===== config.mk =====
export PLATFORM = ihp-sg13g2
export DESIGN_NAME = button_conditioner
export DESIGN_NICKNAME = d
export VERILOG_FILES = /design/src/rtl/button_conditioner.sv
export SDC_FILE = /design/constraint.sdc
export NUM_CORES = 1
export LEC_CHECK = 0
export BUFFER_PORTS_ARGS = -buffer_cell sg13g2_buf_4
export CAP_MARGIN = 25
export CELL_PAD_IN_SITES_DETAIL_PLACEMENT = 1
export CELL_PAD_IN_SITES_GLOBAL_PLACEMENT = 1
export CORE_MARGIN = 20
export CORE_UTILIZATION = 42
export CTS_CLUSTER_DIAMETER = 120
export DETAILED_ROUTE_END_ITERATION = 8
export PLACE_DENSITY_LB_ADDON = 0.1
export SLEW_MARGIN = 20
export SYNTH_ARGS = -nofsm -noshare
export SYNTH_HDL_FRONTEND = slang
export SYNTH_SLANG_ARGS = --single-unit

===== constraint.sdc =====
create_clock -name clk -period 1.4 [get_ports clk]
set_input_delay 0.14 -clock clk [delete_from_list [all_inputs] [get_ports clk]]
set_output_delay 0.14 -clock clk [all_outputs]
set_load 0.03 [all_outputs]

===== src/rtl/button_conditioner.sv =====
// rtl/button_conditioner.sv - three-button synchronizer, debouncer, press-pulse and inc auto-repeat
// Levels reset high so a button held through reset never looks like a fresh press.
module button_conditioner #(
  parameter int DEBOUNCE_CYCLES = 16,
  parameter int REPEAT_DELAY    = 64,
  parameter int REPEAT_RATE     = 32
) (
  input  logic       clk,
  input  logic       rst,
  input  logic       btn_start,
  input  logic       btn_stop,
  input  logic       btn_inc,
  output logic       start,
  output logic       stop,
  output logic       inc,
  output logic [2:0] btn_lvl
);

  localparam int DW   = $clog2(DEBOUNCE_CYCLES + 1);
  localparam int RMAX = (REPEAT_DELAY > REPEAT_RATE) ? REPEAT_DELAY : REPEAT_RATE;
  localparam int RW   = $clog2(RMAX + 1);
  localparam logic [DW-1:0] DEB_LAST   = DW'(DEBOUNCE_CYCLES - 1);
  localparam logic [RW-1:0] DELAY_LAST = RW'(REPEAT_DELAY - 1);
  localparam logic [RW-1:0] RATE_LAST  = RW'(REPEAT_RATE - 1);

  typedef enum logic [1:0] {IDLE, HOLD, REPEAT} repState_t;

  logic [2:0]    rawIn;
  logic [2:0]    sync1;
  logic [2:0]    sync2;
  logic [2:0]    level;
  logic [2:0]    settle;
  logic [2:0]    rise;
  logic [2:0]    fall;
  logic [DW-1:0] debCnt [3];

  repState_t     state;
  repState_t     nextState;
  logic [RW-1:0] repCnt;
  logic [RW-1:0] nextRepCnt;
  logic          incNext;

  assign rawIn   = {btn_inc, btn_stop, btn_start};
  assign btn_lvl = level;

  // settle marks the edge on which a channel's debounced level takes s2
  always_comb begin
    settle = '0;
    for (int i = 0; i < 3; i++) begin
      settle[i] = (sync2[i] != level[i]) && (debCnt[i] == DEB_LAST);
    end
    rise = settle & sync2;
    fall = settle & ~sync2;
  end

  always_ff @(posedge clk) begin
    if (rst) begin
      sync1 <= '1;
      sync2 <= '1;
      level <= '1;
      for (int i = 0; i < 3; i++) begin
        debCnt[i] <= '0;
      end
    end else begin
      sync1 <= rawIn;
      sync2 <= sync1;
      for (int i = 0; i < 3; i++) begin
        if (sync2[i] == level[i]) begin
          debCnt[i] <= '0;
        end else if (settle[i]) begin
          level[i]  <= sync2[i];
          debCnt[i] <= '0;
        end else begin
          debCnt[i] <= debCnt[i] + DW'(1);
        end
      end
    end
  end

  // A simultaneous start+stop press resolves to stop
  always_ff @(posedge clk) begin
    if (rst) begin
      start <= 1'b0;
      stop  <= 1'b0;
    end else begin
      start <= rise[0] & ~rise[1];
      stop  <= rise[1];
    end
  end

  always_comb begin
    nextState  = state;
    nextRepCnt = repCnt;
    incNext    = 1'b0;
    if (fall[2]) begin
      nextState  = IDLE;
      nextRepCnt = '0;
    end else begin
      case (state)
        IDLE: begin
          if (rise[2]) begin
            nextState  = HOLD;
            nextRepCnt = '0;
            incNext    = 1'b1;
          end
        end
        HOLD: begin
          if (repCnt == DELAY_LAST) begin
            nextState  = REPEAT;
            nextRepCnt = '0;
            incNext    = 1'b1;
          end else begin
            nextRepCnt = repCnt + RW'(1);
          end
        end
        REPEAT: begin
          if (repCnt == RATE_LAST) begin
            nextRepCnt = '0;
            incNext    = 1'b1;
          end else begin
            nextRepCnt = repCnt + RW'(1);
          end
        end
        default: begin
          nextState  = IDLE;
          nextRepCnt = '0;
        end
      endcase
    end
  end

  always_ff @(posedge clk) begin
    if (rst) begin
      state  <= IDLE;
      repCnt <= '0;
      inc    <= 1'b0;
    end else begin
      state  <= nextState;
      repCnt <= nextRepCnt;
      inc    <= incNext;
    end
  end

endmodule

; Word level (Yosys, flattened, before mapping)
; Memories as Yosys holds them, arrays and structs flattened.
; Cells that the tools add are included.
[totals]
reg_bits = 21
ramBits = 15
inputBits = 5
word_cells = 112
mem_count = 1
[mem_list]
columns = memory, words, word_bits, rd, rd_ports_with_merged_regs, write_ports, line_no
row1 = debCnt, 3, 5, 3, 0, 3, 35  ; logic [DW-1:0] debCnt [3];
[classes]
addsub = 4
n_eq_ne = 15
n_mux = 55
bitwise_logic = 18
n_reduce_logical = 9
[op_table]
columns = operator, count
row1 = 2-to-1 mux 5 bit, 9
row2 = 2-to-1 mux 1 bit, 38
row3 = 2-to-1 mux 7 bit, 3
row4 = one-hot mux 7 bit (3 select lines), 1
row5 = "adder 5 x 1 -> 5 bit, second input constant", 3
row6 = "equality test 5 x 4 -> 1 bit, second input constant", 3
row7 = OR 1 bit, 9
row8 = "adder 7 x 1 -> 7 bit, second input constant", 1
row9 = "equality test 7 x 5 -> 1 bit, second input constant", 1
row10 = "equality test 7 x 6 -> 1 bit, second input constant", 1
row11 = bitwise AND 3 bit, 2
row12 = one-hot mux 2 bit (3 select lines), 1
row13 = AND reduction 2 bit, 3
row14 = NOT 1 bit, 5
row15 = 2-to-1 mux 2 bit, 2
row16 = "inequality test 2 bit, second input constant", 2
row17 = equality test 1 bit, 3
row18 = logical AND 1 bit, 3
row19 = inequality test 1 bit, 3
row20 = NOT 3 bit, 1
row21 = one-hot mux 1 bit (3 select lines), 1
row22 = AND reduction 3 bit, 1
row23 = "equality test 2 x 1 -> 1 bit, second input constant", 1
row24 = "equality test 2 bit, second input constant", 1
row25 = 3 further kinds, 3

; Longest topological paths before layout
; Gate-level depths: netlist (run 1).
[depth]
word_depth = 8
depth_mapped = 6
mapped_depth_nobuf = 5

; Worst setup path after synthesis (run 1)
; No wires, ideal clock.
[synth_path]
kind = register -> register
startpoint = memory debCnt[2][0] (netlist bit)
endpoint = register repCnt[3]
setup_time_ps = 124
arrival_time_ps = 855
path_slack_ps = 421
path_stages_with_launch = 6
path_buffers = 0
period_less_slack_ps = 979
path_cell_list = dfrbpq_1 -> nand4_1 -> nor3_2 -> nor2_2 -> or3_1 -> a21oi_1
[synth_rtl]
columns = item, line_no
row1 = start: declaration, 35
row2 = end signal: assignment, 139  ; repCnt <= nextRepCnt;
row3 = end: declaration, 39  ; logic [RW-1:0] repCnt;

==> flow_metrics.tcl, run 1 <==
set metrics [dict create \
    status "finished clean" \
    die_x_um 124 \
    row_count 21 \
    antenna_found_initial 0 \
    grt_overflow 0 \
    die-area_mm2 0.0154 \
    clock_latency_ns 0.22 \
    rrSetupSlack_ns 0.25 \
    tightest_slew_ns 0.261 \
    slew_headroom_pct 89.6 \
    grt_pass1_vias 1222 \
    rsz0062_at_grt "no" \
    syn_area_mm2 0.00297 \
    path_class "register to register" \
    syn_inst 162 \
    ys_ff_latch 36 \
    slowest_delay_ns 0.24 \
    nets 222 \
    drc_errors 0 \
    yosys.area.top_type_share_pct 59.5 \
    post-route-min-period_ns 1.15 \
    drt_pass1_iterations 4 \
    viasPerCell 5.17 \
    core_mm2 0.00663 \
    startpoint "debCnt[2][0]" \
    cts_resized 0 \
    critical_path_arrival_ns 1.25 \
    r2r-end "repCnt[3]" \
    critPathLaunchType "register" \
    wire_per_inst_um 19.7 \
    routed_wl_um 4320 \
    synth_seq_area_share_pct 59.5 \
    netlist_top_cells_area "dfrbpq_1, nor2_1, xor2_1" \
    report.final.slew_viol_count 0 \
    drt-initial-drc-count 32 \
    fin_crit_sh_pct 82.5 \
    yosys.area.top_type "dfrbpq_1" \
    setup_viol 0 \
    detail-route-antenna-nets 0 \
    drive_gt1_share_pct 9.59 \
    fin_setup_tns_ns 0 \
    grt_pass1_wl_um 7100 \
    final_util_pct 52.9 \
    hold_violations 0 \
    max_cap_violations 0 \
    diodes 0 \
    power_leakage_uw 0.187 \
    dr_total_vias 1133 \
    path_clk_slew_ns 0.04 \
    worstHoldPathType "input pin to register" \
    crit_fanout 5 \
    io_buffer_count 10 \
    h-tree-depth 3 \
    cts_setup_buffers 0 \
    r2r-start "debCnt[2][0]" \
    post-dp-hpwl_um 3290 \
    grtUsageTotal_pct 4.17 \
    place_congestion 0.471 \
    clock_skew_ns 0.00474 \
    cp_cell_sequence "nand4_1, nor3_2, nor2_2, or3_1, a21oi_1" \
    required_ns 1.50 \
    endpoint "repCnt[3]" \
    seqCellArea_mm2 0.00176 \
    syn_to_final_growth_pct 18.3 \
    die_y_um 124 \
    start_util_pct 44.7 \
    worstHoldStart "btn_start" \
    fillers 449 \
    cpMaxStageDelayCell "nand4_1" \
    ys_types 27 \
    fmax_ghz 0.866 \
    irDropWorstVdd_uv 6260 \
    cts_tree "built" \
    grt_max_degree 9 \
    ios 11 \
    fanout_violations 0 \
    endpoint_kind "register" \
    cts-hold-fix-buffers 0 \
    cts_sinks 36 \
    clock_tree.buffer_depth 2 \
    taps 0 \
    final_cell_mix "dfrbpq_1, tiehi, nor2_1" \
    cts_buffers 9 \
    multi_input_area_mm2 0.00116 \
    power.density_mw_per_mm2 537 \
    r2r_cells 5 \
    avgSynthCellArea_um2 18.3 \
    cts_root_buf "buf_4" \
    yosysWarningCount 1 \
]
-- report_power, final --
group / total, uW / switching [uW] / internal, uW
logic: 36.5 / 23.0 / 13.5
clock network: 473 / 229 / 244
registers: 1380 / 4.05 / 1370
total: 1890 / 256 / 1630
-- synth_stat cells --
| cell | n |
|---|---|
| a21o_1 | 2 |
| a21oi_1 | 10 |
| a22oi_1 | 1 |
| and2_1 | 4 |
| and4_1 | 1 |
| buf_1 | 2 |
| buf_2 | 1 |
| dfrbpq_1 | 36 |
| inv_1 | 2 |
| mux2_1 | 2 |
| nand2_1 | 12 |
| nand2b_1 | 9 |
| nand3_1 | 3 |
| nand3b_1 | 2 |
| nand4_1 | 4 |
| nor2_1 | 23 |
| nor2_2 | 1 |
| nor2b_1 | 4 |
| nor3_1 | 2 |
| nor3_2 | 1 |
| nor4_1 | 2 |
| o21ai_1 | 11 |
| or2_1 | 11 |
| or3_1 | 3 |
| tiehi | 1 |
| xnor2_1 | 4 |
| xor2_1 | 8 |
-- worst min-delay path by stage --
stage          cells past startpoint      endpoint  slack, ns
2_1_floorplan                      1         start       0.20
3_3_place_gp                       2  debCnt[0][4]       0.26
3_5_place_dp                       1      sync2[2]       0.27
4_1_cts                            2      sync1[1]       0.09
5_1_grt                            2      sync1[0]       0.08
6_report                           2      sync1[0]        0.1
-- kinds of logic after synthesis --
logic type / synth area share (%)
and+or+nand+nor: 24.4
xor gates and xnor gates: 5.87
muxes: 1.22
AOI/OAI and AO/OA: 7.64
buffers and inverters: 1.16
DFF: 59.5
other: 0.245
-- area by class of cell --
class	instances	share of cell area, %
clock buffer	9	3.72
clock inverter	4	0.620
inverter	2	0.310
multi-input combinational	120	33.1
sequential	36	50.3
tie	36	7.45
timing repair buffer	12	4.55
-- registers in the layout (all words and copies together), names as in the netlist --
register,flops
debCnt,15
repCnt,7
btn_lvl,3
sync1,3
sync2,3
state,2
inc,1
start,1
stop,1
-- layer usage --
layer / vias up / wire (um) / global-route usage, %
Metal1: 648 / - / -
Metal2: 477 / 2560 / 11.1
Metal3: 8 / 1710 / 6.17
Metal4: 0 / 53 / 0
Metal5: - / 0 / 0
-- critical path: cells and delay by family (launching register included) --
family / cells / cell delay [ns]
simple gates: 4 / 0.72
flops: 1 / 0.23
compound gates: 1 / 0.07
-- metrics by stage --
step | worst slack (ns) | cells | hold slack (ns) | cell area, um^2 | total power, uW
floorplan | 0.421 | 197 | 0.201 | 3220 | 1410
global placement | 0.321 | 206 | 0.257 | 3360 | 1420
detailed placement | 0.247 | 206 | 0.271 | 3360 | 1430
CTS | 0.231 | 219 | 0.0887 | 3510 | 1900
global route | 0.139 | 219 | 0.0771 | 3510 | 1950
finish | 0.245 | 219 | 0.0972 | 3510 | 1890
No activity file was read; power rests on OpenSTA's default activity.
==> run 2, diff against run 1 <==
==> constraint.sdc (replaced) <==
create_clock -name clk -period 1 [get_ports clk]
set_input_delay 0.1 -clock clk [delete_from_list [all_inputs] [get_ports clk]]
set_output_delay 0.1 -clock clk [all_outputs]
set_load 0.03 [all_outputs]
==> flow_metrics.tcl, run 2 (synthesized netlist as in run 1, its figures left out) <==
set metrics [dict create \
    grt_pass1_wl_um 7550 \
    clock_skew_ns 0.00443 \
    grt_max_degree 9 \
    final_common_cell "tiehi" \
    report.final.slew_viol_count 0 \
    drt-metal2-wl_um 2870 \
    taps 0 \
    irDropWorstVdd_uv 4510 \
    viasPerCell 5.14 \
    slew_headroom_pct 90.2 \
    drive_gt1_share_pct 17.4 \
    row_count 21 \
    endpoint_kind "register" \
    tightest_slew_ns 0.246 \
    ios 11 \
    wire_per_inst_um 20.2 \
    startpoint "debCnt[2][1]" \
    h-tree-depth 3 \
    largest_register_ffs 15 \
    critical_path_arrival_ns 1.12 \
    status "complete, but fails checks" \
    rsz0062_at_grt "yes" \
    grtUsageTotal_pct 4.38 \
    dr_wl_metal4_um 63 \
    grt_pass1_vias 1270 \
    path_clk_slew_ns 0.04 \
    max_cap_violations 0 \
    worstHoldStart "btn_inc" \
    antenna_found_initial 0 \
    fin_setup_tns_ns -0.0358 \
    rrSetupSlack_ns -0.02 \
    routed_wl_um 4760 \
    grt_overflow 0 \
    cts-hold-fix-buffers 0 \
    io_buffer_count 10 \
    setup_viol 3 \
    worstHoldPathType "input pin to register" \
    fin_crit_sh_pct 102 \
    hold_violations 0 \
    drt-initial-drc-count 64 \
    largestRegisters "debCnt: 15 flops, repCnt: 7 flops" \
    r2r-start "debCnt[2][1]" \
    power.density_mw_per_mm2 716 \
    core_mm2 0.00663 \
    cts_buffers 9 \
    r2r-end "repCnt[5]" \
    clock_tree.buffer_depth 2 \
    detail-route-antenna-nets 0 \
    place_congestion 0.472 \
    cts_tree "built" \
    die-area_mm2 0.0154 \
    design_area_mm2 0.00373 \
    die_y_um 124 \
    cts_sinks 36 \
    post-route-min-period_ns 1.02 \
    cts_root_buf "buf_4" \
    fin_ws_ns -0.0172 \
    fmax_ghz 0.983 \
    post-dp-hpwl_um 3240 \
    failed_checks "setup timing" \
    path_class "register to register" \
    drt_pass1_iterations 4 \
    regMostFlops "debCnt" \
    power_leakage_uw 0.171 \
    diodes 0 \
    nets 239 \
    wl_metal3_um 1830 \
    crit_fanout 6 \
    final_cell_mix "tiehi, dfrbpq_1, nor2_1" \
    required_ns 1.10 \
    drc_errors 0 \
    endpoint "repCnt[5]" \
    r2r_cells 6 \
    clock_latency_ns 0.22 \
    critPathLaunchType "register" \
    syn_to_final_growth_pct 25.8 \
    dr_total_vias 1212 \
    start_util_pct 44.7 \
    die_x_um 124 \
    fanout_violations 0 \
    dpl_cell_area_mm2 0.00343 \
]
run 2: changes by cell type in the layout (fill, tap and decap cells not counted), moves of 2 or more:
cell,previous run,this run
a21oi_1,10,8
a21oi_2,0,2
buf_1,2,15
buf_8,0,3
dfrbpq_1,36,28
dfrbpq_2,0,8
nor2_1,23,21
nor2_2,1,3
run 2: how the worst min path moves through the flow:
stage / slack, ns / endpoint / cells after the start
after floorplan: 0.16 / start / 1
after global placement: 0.26 / debCnt[0][4] / 2
after detailed placement: 0.26 / debCnt[0][4] / 2
after CTS: 0.04 / sync1[2] / 2
after global routing: 0.03 / sync1[2] / 2
final: 0.05 / sync1[2] / 2
run 2: final cells by class:
cell class,count,area [um^2]
tie cells,36,261
multi-input cells,120,1200
fillers,456,2900
inverters,2,10.9
flip-flops and latches,36,1780
clock inverters,4,21.8
clock buffers,9,131
repair buffers,29,334
run 2: routing by layer:
| layer | global-route usage [%] | part of all wire (%) |
|---|---|---|
| Metal2 | 11.9 | 60 |
| Metal3 | 6.33 | 38 |
| Metal4 | 0 | 1.3 |
| Metal5 | 0 | 0 |
run 2: through the flow:
step	instances	total power (uW)	util [%]	hold WS [ns]	worst slack, ns
3_5_place_dp	216	2000	51.7	0.262	-0.0852
4_1_cts	230	2680	54.2	0.0438	-0.0182
2_1_floorplan	197	1980	-	0.161	0.0208
5_1_grt	236	2760	56.3	0.0298	-0.0753
6_report	236	2670	56.3	0.0526	-0.0172
3_3_place_gp	216	1990	51.7	0.256	-0.00148
run 2: power by group:
part	switching, uW	internal (uW)
logic	35.1	24.5
registers	5.00	1920
clock network	343	342
total	383	2290
run 2: what timing repair did:
action,in CTS,in global routing
endpoints found under the hold margin,0,0
setup buffers,1,6
endpoints found under the setup margin,10,11
pin swaps,3,8
resized for setup,3,18
run 2: worst max-delay path: stages (launching register included):
cell and delay (ns):
dfrbpq_2 0.21, nand4_1 0.15, buf_2 0.14, nor3_2 0.09, or2_2 0.17, nand2b_1 0.10, a21oi_2 0.03
